This run uses the ASAP7 PDK with modified .lib files. The gates' delay, capacitance and power values were changed, so the results differ from those of the original ASAP7. The other PDK files (.lef, .gds, wire RC) are unchanged.

==> src/rtl/onchip_mem_s2_arbiter.sv <==
// Round-robin arbiter and command sequencer for the on-chip memory s2 port, with a tag
// pipeline that routes read data back to its issuer. Define ONCHIP_ARB_PERF_CNT_EN for the performance counters.
module onchip_mem_s2_arbiter #(
    parameter int READ_LATENCY = 1,
    parameter int ADDR_W       = 15,
    parameter int DATA_W       = 64
) (
    input  logic                  clk_clk,
    input  logic                  reset_reset,
    input  logic                  a_req,
    input  logic                  a_write,
    input  logic [ADDR_W-1:0]     a_addr,
    input  logic [DATA_W-1:0]     a_wdata,
    input  logic [DATA_W/8-1:0]   a_byteen,
    output logic                  a_gnt,
    output logic                  a_rvalid,
    output logic [DATA_W-1:0]     a_rdata,
    input  logic                  b_req,
    input  logic                  b_write,
    input  logic [ADDR_W-1:0]     b_addr,
    input  logic [DATA_W-1:0]     b_wdata,
    input  logic [DATA_W/8-1:0]   b_byteen,
    output logic                  b_gnt,
    output logic                  b_rvalid,
    output logic [DATA_W-1:0]     b_rdata,
`ifdef ONCHIP_ARB_PERF_CNT_EN
    input  logic                  perf_clr,
    output logic [31:0]           perf_gnt_a,
    output logic [31:0]           perf_gnt_b,
    output logic [31:0]           perf_conflict,
`endif
    output logic [ADDR_W-1:0]     mem_address,
    output logic                  mem_chipselect,
    output logic                  mem_clken,
    output logic                  mem_write,
    output logic [DATA_W-1:0]     mem_writedata,
    output logic [DATA_W/8-1:0]   mem_byteenable,
    input  logic [DATA_W-1:0]     mem_readdata
);

    typedef enum logic {
        REQ_A = 1'b0,
        REQ_B = 1'b1
    } req_id_t;

    req_id_t                last_gnt;
    req_id_t                winner;
    logic                   grant_a;
    logic                   grant_b;
    logic                   any_gnt;
    logic                   win_write;
    logic [ADDR_W-1:0]      win_addr;
    logic [DATA_W-1:0]      win_wdata;
    logic [DATA_W/8-1:0]    win_byteen;
    logic [READ_LATENCY:0]  tag_valid;
    logic [READ_LATENCY:0]  tag_id;

    // On a conflict the requester that did not win last time is served.
    always_comb begin
        grant_a = 1'b0;
        grant_b = 1'b0;
        winner  = REQ_A;
        if (!reset_reset) begin
            if (a_req && b_req) begin
                if (last_gnt == REQ_B) begin
                    grant_a = 1'b1;
                end else begin
                    grant_b = 1'b1;
                end
            end else begin
                grant_a = a_req;
                grant_b = b_req;
            end
        end
        if (grant_b) begin
            winner = REQ_B;
        end
    end

    assign any_gnt    = grant_a | grant_b;
    assign a_gnt      = grant_a;
    assign b_gnt      = grant_b;
    assign win_write  = grant_b ? b_write  : a_write;
    assign win_addr   = grant_b ? b_addr   : a_addr;
    assign win_wdata  = grant_b ? b_wdata  : a_wdata;
    assign win_byteen = grant_b ? b_byteen : a_byteen;
    assign mem_clken  = 1'b1;

    always_ff @(posedge clk_clk) begin
        if (reset_reset) begin
            last_gnt       <= REQ_B;
            mem_chipselect <= 1'b0;
            mem_write      <= 1'b0;
            mem_address    <= '0;
            mem_writedata  <= '0;
            mem_byteenable <= '0;
        end else if (any_gnt) begin
            last_gnt       <= winner;
            mem_chipselect <= 1'b1;
            mem_write      <= win_write;
            mem_address    <= win_addr;
            mem_writedata  <= win_wdata;
            mem_byteenable <= win_byteen;
        end else begin
            mem_chipselect <= 1'b0;
            mem_write      <= 1'b0;
        end
    end

    // One extra stage beyond the memory latency covers the command register.
    always_ff @(posedge clk_clk) begin
        if (reset_reset) begin
            tag_valid <= '0;
            tag_id    <= '0;
        end else begin
            tag_valid <= {tag_valid[READ_LATENCY-1:0], any_gnt & ~win_write};
            tag_id    <= {tag_id[READ_LATENCY-1:0], winner == REQ_B};
        end
    end

    always_ff @(posedge clk_clk) begin
        if (reset_reset) begin
            a_rvalid <= 1'b0;
            b_rvalid <= 1'b0;
            a_rdata  <= '0;
            b_rdata  <= '0;
        end else begin
            a_rvalid <= tag_valid[READ_LATENCY] & ~tag_id[READ_LATENCY];
            b_rvalid <= tag_valid[READ_LATENCY] &  tag_id[READ_LATENCY];
            if (tag_valid[READ_LATENCY] && !tag_id[READ_LATENCY]) begin
                a_rdata <= mem_readdata;
            end
            if (tag_valid[READ_LATENCY] && tag_id[READ_LATENCY]) begin
                b_rdata <= mem_readdata;
            end
        end
    end

`ifdef ONCHIP_ARB_PERF_CNT_EN
    // Saturating counters; a clear wins over a same-cycle increment.
    always_ff @(posedge clk_clk) begin
        if (reset_reset || perf_clr) begin
            perf_gnt_a    <= '0;
            perf_gnt_b    <= '0;
            perf_conflict <= '0;
        end else begin
            if (grant_a && perf_gnt_a != 32'hFFFF_FFFF) begin
                perf_gnt_a <= perf_gnt_a + 32'd1;
            end
            if (grant_b && perf_gnt_b != 32'hFFFF_FFFF) begin
                perf_gnt_b <= perf_gnt_b + 32'd1;
            end
            if (a_req && b_req && perf_conflict != 32'hFFFF_FFFF) begin
                perf_conflict <= perf_conflict + 32'd1;
            end
        end
    end
`endif

endmodule

==> config.mk <==
export PLATFORM = asap7
export DESIGN_NAME = onchip_mem_s2_arbiter
export DESIGN_NICKNAME = d
export VERILOG_FILES = /design/src/rtl/onchip_mem_s2_arbiter.sv
export SDC_FILE = /design/constraint.sdc
export NUM_CORES = 1
export LEC_CHECK = 0
export ABC_AREA = 1
export BC_NLDM_LIB_FILES = /design/modified/asap7sc7p5t_AO_RVT_FF_nldm_211120.lib /design/modified/asap7sc7p5t_INVBUF_RVT_FF_nldm_220122.lib /design/modified/asap7sc7p5t_OA_RVT_FF_nldm_211120.lib /design/modified/asap7sc7p5t_SIMPLE_RVT_FF_nldm_211120.lib /design/modified/asap7sc7p5t_SEQ_RVT_FF_nldm_220123.lib
export BUFFER_PORTS_ARGS = -buffer_cell BUFx2_ASAP7_75t_R
export CAP_MARGIN = 30
export CORE_AREA = 2 2 25.5 25.7
export CORNER = BC
export DETAILED_ROUTE_END_ITERATION = 7
export DIE_AREA = 0 0 27.5 27.7
export PLACE_DENSITY = 0.52
export SLEW_MARGIN = 30
export SYNTH_ARGS = -nofsm -noshare
export SYNTH_HDL_FRONTEND = slang
export SYNTH_SLANG_ARGS = --single-unit
==> constraint.sdc <==
# times in ps, capacitances in fF
create_clock -name clk_clk -period 400 [get_ports clk_clk]
set_input_delay 100 -clock clk_clk [delete_from_list [all_inputs] [get_ports clk_clk]]
set_output_delay 100 -clock clk_clk [all_outputs]
set_load 0.5 [all_outputs]
==> asap7_excerpts/config.mk <==
# From asap7/config.mk (excerpt)
# The design's config.mk overrides what is set with ?=.
export DONT_USE_CELLS          = *x1p*_ASAP7* *xp*_ASAP7*
export DONT_USE_CELLS          += SDF* ICG*
export IO_PLACER_H             ?= M4
export IO_PLACER_V             ?= M5
export MIN_ROUTING_LAYER       ?= M2
export MIN_CLK_ROUTING_LAYER   ?= M4
export MAX_ROUTING_LAYER       ?= M7
==> asap7_excerpts/tech.lef <==
# From asap7/lef/asap7_tech_1x_201209.lef (excerpt)
LAYER M2
  TYPE ROUTING ;
  DIRECTION HORIZONTAL ;
  WIDTH 0.018 ;
  PITCH 0.045 0.036 ;
END M2
LAYER M3
  TYPE ROUTING ;
  DIRECTION VERTICAL ;
  PITCH 0.036 ;
  WIDTH 0.018 ;
END M3
LAYER M4
  TYPE ROUTING ;
  DIRECTION HORIZONTAL ;
  PITCH 0.048 ;
  WIDTH 0.024 ;
END M4
LAYER M5
  TYPE ROUTING ;
  DIRECTION VERTICAL ;
  PITCH 0.048 ;
  WIDTH 0.024 ;
END M5
LAYER M6
  TYPE ROUTING ;
  DIRECTION HORIZONTAL ;
  PITCH 0.064 ;
  WIDTH 0.032 ;
END M6
LAYER M7
  TYPE ROUTING ;
  DIRECTION VERTICAL ;
  PITCH 0.064 ;
  WIDTH 0.032 ;
  TYPE ROUTING ;
  DIRECTION VERTICAL ;
END M7
# From asap7/lef/asap7sc7p5t_28_R_1x_220121a.lef (excerpt)
SITE asap7sc7p5t
  CLASS CORE ;
  SIZE 0.054 BY 0.270 ;
END asap7sc7p5t
==> asap7_excerpts/setRC.tcl <==
# From asap7/setRC.tcl (excerpt)
# Resistance in kohm and capacitance in fF, per um of wire. Final timing uses extracted values instead.
set_layer_rc -layer M2 -resistance 4.62311E-02 -capacitance 1.84542E-01
set_layer_rc -layer M3 -resistance 3.63251E-02 -capacitance 1.53955E-01
set_layer_rc -layer M4 -resistance 2.03083E-02 -capacitance 1.89434E-01
set_layer_rc -layer M5 -resistance 1.93005E-02 -capacitance 1.71593E-01
set_layer_rc -layer M6 -resistance 1.18619E-02 -capacitance 1.76146E-01
set_layer_rc -layer M7 -resistance 1.25311E-02 -capacitance 1.47030E-01
set_wire_rc -signal -resistance 3.23151E-02 -capacitance 1.73323E-01
set_wire_rc -clock -resistance 5.13971E-02 -capacitance 1.44549E-01
==> asap7_excerpts/modified/cells.lib <==
/* modified .lib (not the original values) */
/* Excerpt of the modified library that the flow read. Cells: for some kinds of gate, the type with
   the most instances after synthesis. Some cells of the worst setup path after synthesis are
   included. Some of that path's arcs have their delay table, with only the index points near the
   path's slews and loads. Where several tables fit an arc's edges, the slowest sets its delay;
   tables that set no delay on this path are left out. Further tables are examples, with their first
   few index points only. Units and nominal conditions, the same in each file, are given once. Other
   cells, attributes and tables are omitted. */
/* /design/modified/asap7sc7p5t_AO_RVT_FF_nldm_211120.lib (modified) */
library (asap7sc7p5t_AO_RVT_FF_nldm_211120) {
  delay_model : table_lookup;
  capacitive_load_unit (1,ff);
  leakage_power_unit : "1pW";
  time_unit : "1ps";
  voltage_unit : "1V";
  nom_voltage : 0.77;
  lu_table_template (delay_template_7x7_x1) {
    variable_1 : input_net_transition;
    variable_2 : total_output_net_capacitance;
  }
  power_lut_template (power_template_7x7_x1) {
    variable_1 : input_transition_time;
    variable_2 : total_output_net_capacitance;
  }
  cell (AOI211x1_ASAP7_75t_R) {
    area : 0.17496;
    pin (Y) {
      direction : output;
      function : "(!A1 * !B * !C) + (!A2 * !B * !C)";
      timing () {
        related_pin : "C";
        timing_sense : negative_unate;
        timing_type : combinational;
        when : "(!A1 * A2 * !B)";
        cell_rise (delay_template_7x7_x1) {
          index_1 ("40, 80");
          index_2 ("0.72, 1.44, 2.88");
          values ( \
            "18.4291, 23.3395, 31.5595", \
            "23.5635, 29.8529, 40.3064" \
          );
        }
      }
    }
    pin (A1) {
      direction : input;
      capacitance : 0.842508;
    }
    pin (A2) {
      direction : input;
      capacitance : 0.91724;
    }
    pin (B) {
      direction : input;
      capacitance : 0.897067;
    }
    pin (C) {
      direction : input;
      capacitance : 0.974906;
    }
  }
  cell (AOI21x1_ASAP7_75t_R) {
    area : 0.11664;
    leakage_power () {
      value : 125.229;
    }
    pin (Y) {
      direction : output;
      function : "(!A1 * !B) + (!A2 * !B)";
      internal_power () {
        related_pin : "B";
        when : "(!A1 * !A2)";
        rise_power (power_template_7x7_x1) {
          index_1 ("5, 10, 20");
          index_2 ("0.36, 0.72, 1.44");
          values ( \
            "0.406, 0.411977, 0.41819", \
            "0.399168, 0.402484, 0.408334", \
            "0.404474, 0.40566, 0.407789" \
          );
        }
      }
    }
    pin (A1) {
      direction : input;
      capacitance : 1.14061;
    }
    pin (A2) {
      direction : input;
      capacitance : 1.00259;
    }
    pin (B) {
      direction : input;
      capacitance : 1.14229;
    }
  }
}
/* /design/modified/asap7sc7p5t_INVBUF_RVT_FF_nldm_220122.lib (modified) */
library (asap7sc7p5t_INVBUF_RVT_FF_nldm_211120) {
  lu_table_template (delay_template_7x7_x1) {
    variable_1 : input_net_transition;
    variable_2 : total_output_net_capacitance;
  }
  power_lut_template (power_template_7x7_x1) {
    variable_1 : input_transition_time;
    variable_2 : total_output_net_capacitance;
  }
  cell (BUFx2_ASAP7_75t_R) {
    area : 0.0729;
    leakage_power () {
      value : 142.645;
    }
    pin (Y) {
      direction : output;
      function : "A";
      timing () {
        related_pin : "A";
        timing_sense : positive_unate;
        timing_type : combinational;
        cell_fall (delay_template_7x7_x1) {
          index_1 ("40, 80, 160");
          index_2 ("2.88, 5.76, 11.52, 23.04");
          values ( \
            "48.7582, 56.3201, 69.8075, 95.8305", \
            "61.891, 69.6612, 83.5221, 109.476", \
            "80.1114, 88.5864, 102.721, 128.751" \
          );
        }
      }
    }
    pin (A) {
      direction : input;
      capacitance : 0.732843;
    }
  }
  cell (BUFx3_ASAP7_75t_R) {
    area : 0.08748;
    pin (Y) {
      direction : output;
      function : "A";
      timing () {
        related_pin : "A";
        timing_sense : positive_unate;
        timing_type : combinational;
        cell_fall (delay_template_7x7_x1) {
          index_1 ("10, 20, 40, 80");
          index_2 ("5.76, 11.52");
          values ( \
            "34.9531, 44.2163", \
            "40.9083, 50.1962", \
            "50.2352, 59.7059", \
            "63.2944, 72.9872" \
          );
        }
      }
    }
    pin (A) {
      direction : input;
      capacitance : 0.880762;
    }
  }
  cell (INVx1_ASAP7_75t_R) {
    area : 0.04374;
    leakage_power () {
      value : 38.161;
    }
    pin (Y) {
      direction : output;
      function : "!A";
      internal_power () {
        related_pin : "A";
        rise_power (power_template_7x7_x1) {
          index_1 ("5, 10, 20");
          index_2 ("0.72, 1.44, 2.88");
          values ( \
            "0.235732, 0.242782, 0.248567", \
            "0.22697, 0.231213, 0.235507", \
            "0.23003, 0.231688, 0.233072" \
          );
        }
      }
    }
    pin (A) {
      direction : input;
      capacitance : 0.902505;
    }
  }
  cell (INVx2_ASAP7_75t_R) {
    area : 0.05832;
    pin (Y) {
      direction : output;
      function : "!A";
      timing () {
        related_pin : "A";
        timing_sense : negative_unate;
        timing_type : combinational;
        cell_fall (delay_template_7x7_x1) {
          index_1 ("5, 10");
          index_2 ("2.88, 5.76, 11.52");
          values ( \
            "10.9198, 16.8768, 28.7061", \
            "13.5525, 19.6356, 31.4938" \
          );
        }
      }
    }
    pin (A) {
      direction : input;
      capacitance : 1.74299;
    }
  }
}
/* /design/modified/asap7sc7p5t_OA_RVT_FF_nldm_211120.lib (modified) */
library (asap7sc7p5t_OA_RVT_FF_nldm_211120) {
  lu_table_template (delay_template_7x7_x1) {
    variable_1 : input_net_transition;
    variable_2 : total_output_net_capacitance;
  }
  cell (OA21x2_ASAP7_75t_R) {
    area : 0.10206;
    leakage_power () {
      value : 243.89;
    }
    pin (Y) {
      direction : output;
      function : "(A1 * B) + (A2 * B)";
      timing () {
        related_pin : "A1";
        timing_sense : positive_unate;
        timing_type : combinational;
        cell_rise (delay_template_7x7_x1) {
          index_1 ("5, 10");
          index_2 ("1.44, 2.88, 5.76");
          values ( \
            "28.7198, 33.3666, 41.3262", \
            "31.4034, 36.0513, 44.0047" \
          );
        }
      }
    }
    pin (A1) {
      direction : input;
      capacitance : 0.704927;
    }
    pin (A2) {
      direction : input;
      capacitance : 0.739279;
    }
    pin (B) {
      direction : input;
      capacitance : 0.725406;
    }
  }
}
/* /design/modified/asap7sc7p5t_SIMPLE_RVT_FF_nldm_211120.lib (modified) */
library (asap7sc7p5t_SIMPLE_RVT_FF_nldm_250407) {
  lu_table_template (delay_template_7x7) {
    variable_1 : input_net_transition;
    variable_2 : total_output_net_capacitance;
  }
  cell (AND2x2_ASAP7_75t_R) {
    area : 0.08748;
    cell_leakage_power : 105.098;
    leakage_power () {
      value : 105.098;
    }
    pin (Y) {
      direction : output;
      function : "(A * B)";
      timing () {
        related_pin : "A";
        timing_sense : positive_unate;
        timing_type : combinational;
        cell_rise (delay_template_7x7) {
          index_1 ("5, 10, 20");
          index_2 ("1.44, 2.88");
          values ( \
            "19.7907, 23.1795", \
            "21.1117, 24.4972", \
            "23.4692, 26.8727" \
          );
        }
      }
    }
    pin (A) {
      direction : input;
      capacitance : 0.548561;
    }
    pin (B) {
      direction : input;
      capacitance : 0.559701;
    }
  }
  cell (NAND2x1_ASAP7_75t_R) {
    area : 0.08748;
    cell_leakage_power : 80.3251;
    leakage_power () {
      value : 80.3251;
    }
    pin (Y) {
      direction : output;
      function : "(!A) + (!B)";
      timing () {
        related_pin : "A";
        timing_sense : negative_unate;
        timing_type : combinational;
        cell_rise (delay_template_7x7) {
          index_1 ("5, 10");
          index_2 ("0.72, 1.44");
          values ( \
            "8.84063, 11.1232", \
            "10.7091, 13.0053" \
          );
        }
      }
    }
    pin (A) {
      direction : input;
      capacitance : 1.28399;
    }
    pin (B) {
      direction : input;
      capacitance : 1.28585;
    }
  }
  cell (NOR2x1_ASAP7_75t_R) {
    area : 0.08748;
    cell_leakage_power : 50.0015;
    leakage_power () {
      value : 50.0015;
    }
    pin (Y) {
      direction : output;
      function : "(!A * !B)";
      timing () {
        related_pin : "A";
        timing_sense : negative_unate;
        timing_type : combinational;
        cell_rise (delay_template_7x7) {
          index_1 ("5, 10, 20");
          index_2 ("0.72, 1.44, 2.88");
          values ( \
            "9.74749, 12.4614, 17.7693", \
            "11.4984, 14.2988, 19.6333", \
            "13.754, 17.093, 23.0205" \
          );
        }
      }
    }
    pin (A) {
      direction : input;
      capacitance : 1.15481;
    }
    pin (B) {
      direction : input;
      capacitance : 1.17044;
    }
  }
  cell (TIEHIx1_ASAP7_75t_R) {
    area : 0.04374;
    cell_leakage_power : 1.97185;
    leakage_power () {
      value : 1.97185;
    }
    pin (H) {
      direction : output;
      function : "1";
    }
  }
}
/* /design/modified/asap7sc7p5t_SEQ_RVT_FF_nldm_220123.lib (modified) */
library (asap7sc7p5t_SEQ_RVT_FF_nldm_220123) {
  lu_table_template (delay_template_7x7) {
    variable_1 : input_net_transition;
    variable_2 : total_output_net_capacitance;
  }
  power_lut_template (passive_power_template_7x1) {
    variable_1 : input_transition_time;
  }
  cell (DFFHQNx1_ASAP7_75t_R) {
    area : 0.2916;
    leakage_power () {
      value : 180.838;
    }
    pin (QN) {
      direction : output;
      function : "IQN";
      timing () {
        related_pin : "CLK";
        timing_sense : non_unate;
        timing_type : rising_edge;
        cell_rise (delay_template_7x7) {
          index_1 ("5, 10, 20");
          index_2 ("0.72, 1.44, 2.88");
          values ( \
            "36.1177, 39.6822, 45.5102", \
            "37.8007, 41.3227, 47.1573", \
            "40.5441, 44.1108, 49.9376" \
          );
        }
      }
    }
    pin (CLK) {
      direction : input;
      capacitance : 0.673393;
      internal_power () {
        when : "(!D * !QN)";
        fall_power (passive_power_template_7x1) {
          index_1 ("5, 10, 20");
          values ( \
            "0.715339, 0.709565, 0.704426" \
          );
        }
      }
    }
    pin (D) {
      direction : input;
      capacitance : 0.801542;
    }
    ff (IQN,IQNN) {
      clocked_on : "CLK";
      next_state : "!D";
    }
  }
}
Results with the modified .lib:
# [Yosys cells after proc, flatten, opt, wreduce, memory -nomap -nowiden]
# Cells that the tools add are included.
[totals] regBits=224 in_bits=244 out_inout_bits=222 wordCells=36
[classes] mux=12 bitwise=7 reduce_logical=5
[ops] operator="$mux 64" count=1
[ops] operator="$mux 15" count=1
[ops] operator="$mux 1" count=9
[ops] operator="$mux 8" count=1
[ops] operator="$and 1x1->1" count=3
[ops] operator="$logic_and 1x1->1" count=3
[ops] operator="$not 1->1" count=3
[ops] operator="$reduce_or 2->1" count=1
[ops] operator="$logic_not 1->1" count=1
[ops] operator="$or 1x1->1" count=1

# [Logic depth before layout (Yosys ltp)]
[depth] depth_word=6 ltp_mapped=8 mapped_depth_nobuf=6

# [Worst setup path after synthesis]
# No wires, ideal clock.
[synth_path] kind="input-to-output" start="input port a_req" end="output port a_gnt" arrival_time_ps=259.1 t_required_ps=300.0 slack_ps=40.9 path_stages=4 n_path_buf=2 path_cell_list="INVx2 BUFx3 BUFx2 AOI211x1"
[synth_between] elab_chain_len=3
[synth_rtl] item="from (decl)" line="10" rtl="input logic a_req,"
[synth_rtl] item="$logic_and 1x1->1" line="64" rtl="if (a_req && b_req) begin"
[synth_rtl] item="$mux 1 (*)" line="64"
[synth_rtl] item="$mux 1 (*)" line="63" rtl="if (!reset_reset) begin"
[synth_rtl] item="to (decl)" line="15" rtl="output logic a_gnt,"
# Mark *: on every way between the ends. The rest lies on a longest branch, timed or not.

# [Worst setup path after layout]
[layout_path] start="register last_gnt" end="output port b_gnt"
[layout_between] elab_chain_len=3
[layout_rtl] item="from (decl)" line="46" rtl="req_id_t last_gnt;"
[layout_rtl] item="from (signal assigned)" line="98" rtl="last_gnt <= winner;"
[layout_rtl] item="$mux 1" line="65" rtl="if (last_gnt == REQ_B) begin"
[layout_rtl] item="$mux 1" line="64"
[layout_rtl] item="$mux 1" line="63"
[layout_rtl] item="to (decl)" line="23" rtl="output logic b_gnt,"
# No other way between the ends.

# [Cells and area after synthesis, for the excerpt's cell types]
[synth_cells_by_type] lib_cell="AOI21x1" count=304 total_area_um2=35.459
[synth_cells_by_type] lib_cell="INVx1" count=288 total_area_um2=12.597
[synth_cells_by_type] lib_cell="DFFHQNx1" count=224 total_area_um2=65.318
[synth_cells_by_type] lib_cell="NAND2x1" count=92 total_area_um2=8.048
[synth_cells_by_type] lib_cell="BUFx2" count=90 total_area_um2=6.561
[synth_cells_by_type] lib_cell="OA21x2" count=64 total_area_um2=6.532
[synth_cells_by_type] lib_cell="NOR2x1" count=6 total_area_um2=0.525
[synth_cells_by_type] lib_cell="BUFx3" count=5 total_area_um2=0.437
[synth_cells_by_type] lib_cell="INVx2" count=4 total_area_um2=0.233
[synth_cells_by_type] lib_cell="AND2x2" count=2 total_area_um2=0.175
[synth_cells_by_type] lib_cell="AOI211x1" count=1 total_area_um2=0.175
[synth_cells_by_type] lib_cell="TIEHIx1" count=1 total_area_um2=0.044
[synth_cells_by_type] lib_cell="other types (5)" count=160 total_area_um2=27.031
[synth_cells_by_type] lib_cell="total" count=1241 total_area_um2=163.136

# [Slew, load and delay along the worst setup path after synthesis]
# No wires, ideal clock.
[synth_path_start] kind="input-to-output" input_arrival_ps=100.0
[synth_path_arcs] lib_cell="INVx2" arc="A to Y" edge_in_out="rise to fall" in_slew_ps=0.0 output_load_fF=7.01 cell_delay_ps=16.7
[synth_path_arcs] lib_cell="BUFx3" arc="A to Y" edge_in_out="fall to fall" in_slew_ps=31.1 output_load_fF=10.57 cell_delay_ps=53.9
[synth_path_arcs] lib_cell="BUFx2" arc="A to Y" edge_in_out="fall to fall" in_slew_ps=40.4 output_load_fF=11.21 cell_delay_ps=69.2
[synth_path_arcs] lib_cell="AOI211x1" arc="C to Y" edge_in_out="fall to rise" in_slew_ps=59.8 output_load_fF=0.50 cell_delay_ps=19.3
[synth_capture] arrival_time_ps=259.1 t_required_ps=300.0 slack_ps=40.9

Results with the modified .lib:
==> impl_results.md <==
* Min Tclk post-route at approximately 390 ps
* Fmax at ~2.6 GHz
* CTS tree: done
* Syn_area_per_cell at roughly 0.13 um2
* Pre-CTS WS at ~32 ps
* GRT Total Usage at 7.827%
* Post-layout instance area at about 220 um2
* Htree depth at 1
* CORE AREA at about 550 um2
* Worst R2R Setup Slack at approximately 100 ps
* Vias per inst at between 6 and 7
* CP arrival at about 290 ps
* HPWL after DPL at about 3.9 mm
* Worst vdd ir at between 3 and 4 mV
* Ys async rst share at 0%
* Critical path's slowest cell: DFFHQNx2
* Clk sinks at roughly 220
* Post-DRT Antenna Nets at 0
* Type of origin of the critical path: flip-flop
* Fillers at 2776
* Layout overhead on the synthesized area at 34.77%
* Post-synthesis instance total at ~1200
* Most frequent cell after synthesis: AOI21x1
* Max clock buf depth at 3
* Rows at between 80 and 90
* Layout Skew at ~11 ps
* CP endpoint kind: output pin
* Number of synthesized register bits at 224
* Routed len/inst at roughly 2.5 um
* Worst hold path class: in2reg
* Pwr Total at roughly 2.2 mW
* DRC viols at 0
* Root buf cell: BUFx8
* Actual slew at the worst max-slew pin at roughly 220 ps
* Final WL at approximately 5 mm
* Seq/Total Area, Yosys at between 40% and 50%
* Outcome: complete, no violations
* Ports at ~470
* Die Area at between 700 and 800 um2
* Synth Net Count at 1485
* Die W at between 20 and 30 um
* Pin count of the biggest net entering global routing at 75
* Largest cells by area after synthesis: DFFHQNx1 (40%), AOI21x1 (22%), AO31x2 (12%)
* # setup viols final at 0
* Number of global-route vias before repair at approximately 13000
* CP max stage delay at around 60 ps
* Share of layout cells above drive strength 1 at between 40% and 50%
* Power Dens Cells at 10090 nW/um2
* Slack of the critical path at about 13 ps
* Period utilization at between 90% and 100%
* Max-Cap Viols at 0
* Yosys top cell by area: DFFHQNx1
* Slew HR at 31.42%
* Max-slew violations at 0
* Antenna cells at 0
* GRT overflow at 0
* CTS clk-pin slew, worst paths at ~32 ps
* Final #Nets at approximately 2100
* Setup CP Type: reg2out
* Synth warn at 1
* Critical path cell sequence: NOR2x2, NOR2x2, BUFx3
* Port-buffer cells at 464
* Static leakage at about 170 nW
* CP dominant cell by count: NOR2x2
* Crit Path Max Fanout at 5
* Critical path required time at 300 ps
* TritonRoute pass-1 iters at 3
* Post-Syn Area at about 160 um2
* Top_reg_cell synth: DFFHQNx1
* Synth top area share at 40.04%
* Cell Area, Placed at around 200 um2
* Cell variety after synth at 17
* Die height at 27.70 um
* Final hold violations at 0
* Synth top cells by count: AOI21x1 (304), INVx1 (288), DFFHQNx1 (224)
* Initial Util at between 20 and 30%
* Num CTS Buffers at 14
* Worst skew pair latency at 140 ps
* First DRT Iteration DRCs at roughly 110
* First-pass GRT wire length at 7.596 mm
* Via count at approximately 13000
* Placer Congestion at about 0.57
* RSZ-0062 raised after global routing: false
* Final TNS setup at 0 ps
through the flow:
step | hold slack (ps) | std cells | util, %
2_1_floorplan | 39.94 | 1241 | -
3_3_place_gp | 40.65 | 1821 | 36.23
3_5_place_dp | 40.23 | 1821 | 36.23
4_1_cts | 0.3001 | 2030 | 39.73
5_1_grt | 0.002054 | 2035 | 39.94
6_report | 7.457 | 2035 | 39.94
layout make-up:
class                           count  area, um2  share of cell area [%]
Multi-Input combinational cell    626      77.70                   35.34
Sequential cell                   224      65.33                   29.72
Timing Repair Buffer              695      53.16                   24.18
Inverter                          292      12.92                   5.876
Clock buffer                       20      5.190                   2.361
Tap cell                          174      5.074                   2.308
Clock inverter                      3     0.4374                  0.1990
Tie cell                            1    0.04374                 0.01990
layout by cell type, fill, tap and decap left out, types with 4 or more instances in the layout:
cell / n
BUFx2: 652
INVx1: 287
AO21x1: 66
BUFx16f: 12
BUFx6f: 18
OA21x2: 64
INVx2: 4
AOI21x1: 304
DFFHQNx1: 223
BUFx3: 24
BUFx8: 4
NOR2x2: 4
AO31x2: 87
NAND2x1: 92
state kept, by name (all words and copies together) (netlist names):
| register | count |
|---|---|
| mem_chipselect | 1 |
| b_rdata | 64 |
| mem_address | 15 |
| b_rvalid | 1 |
| tag_id | 2 |
| mem_writedata | 64 |
| mem_write | 1 |
| a_rdata | 64 |
| tag_valid | 2 |
| mem_byteenable | 8 |
| last_gnt | 1 |
| a_rvalid | 1 |
cells by family (layout without fill, tap and decap cells):
kind of cell | after synthesis | count (layout) | share of synthesized area (%)
AO/OA/AOI/OAI | 523 | 523 | 41.88
buffers and inverters | 390 | 1010 | 12.42
flip-flops | 224 | 224 | 40.04
other | 1 | 1 | 0.02681
AND/OR/NAND/NOR | 103 | 103 | 5.631
power by group:
group	internal, mW	total [mW]	switching, mW
registers	0.872	0.907	0.0353
clock network	0.428	0.820	0.392
logic	0.271	0.492	0.220
worst max-delay path, delay by kind of cell, from the launching register on:
kind | cells | cell delay, ps
buffers and inverters | 1 | 39
DFF | 1 | 60
and+or+nand+nor | 2 | 47
worst paths after layout:
kind | startpoint | end | cells past startpoint
setup / recovery | last_gnt$_SDFFE_PP1P_ | b_gnt | 3
hold / removal | mem_readdata[45] | a_rdata[45]$_SDFFE_PP0P_ | 4
setup reg to reg | tag_valid[1]$_SDFF_PP0_ | b_rdata[55]$_SDFFE_PP0P_ | 4
hold reg to reg | tag_valid[0]$_SDFF_PP0_ | tag_valid[1]$_SDFF_PP0_ | 1
what timing repair did:
| item | CTS | global route |
|---|---|---|
| hold buffers | 186 | 2 |
| resized for setup | 2 | 1 |
| endpoints found under the setup margin | 1 | 1 |
| endpoints found under the hold margin | 99 | 2 |
| setup buffers | 0 | 1 |
per-layer routing:
| layer | routed length, um | global-route usage [%] | up-vias |
|---|---|---|---|
| M1 | - | - | 5173 |
| M2 | 2092 | 17.45 | 6790 |
| M3 | 2025 | 13.45 | 819 |
| M4 | 746 | 5.463 | 232 |
| M5 | 284 | 2.349 | 4 |
| M6 | 0 | 0 | 0 |
| M7 | 0 | 0 | - |
Power figures use the tool's default switching activity.
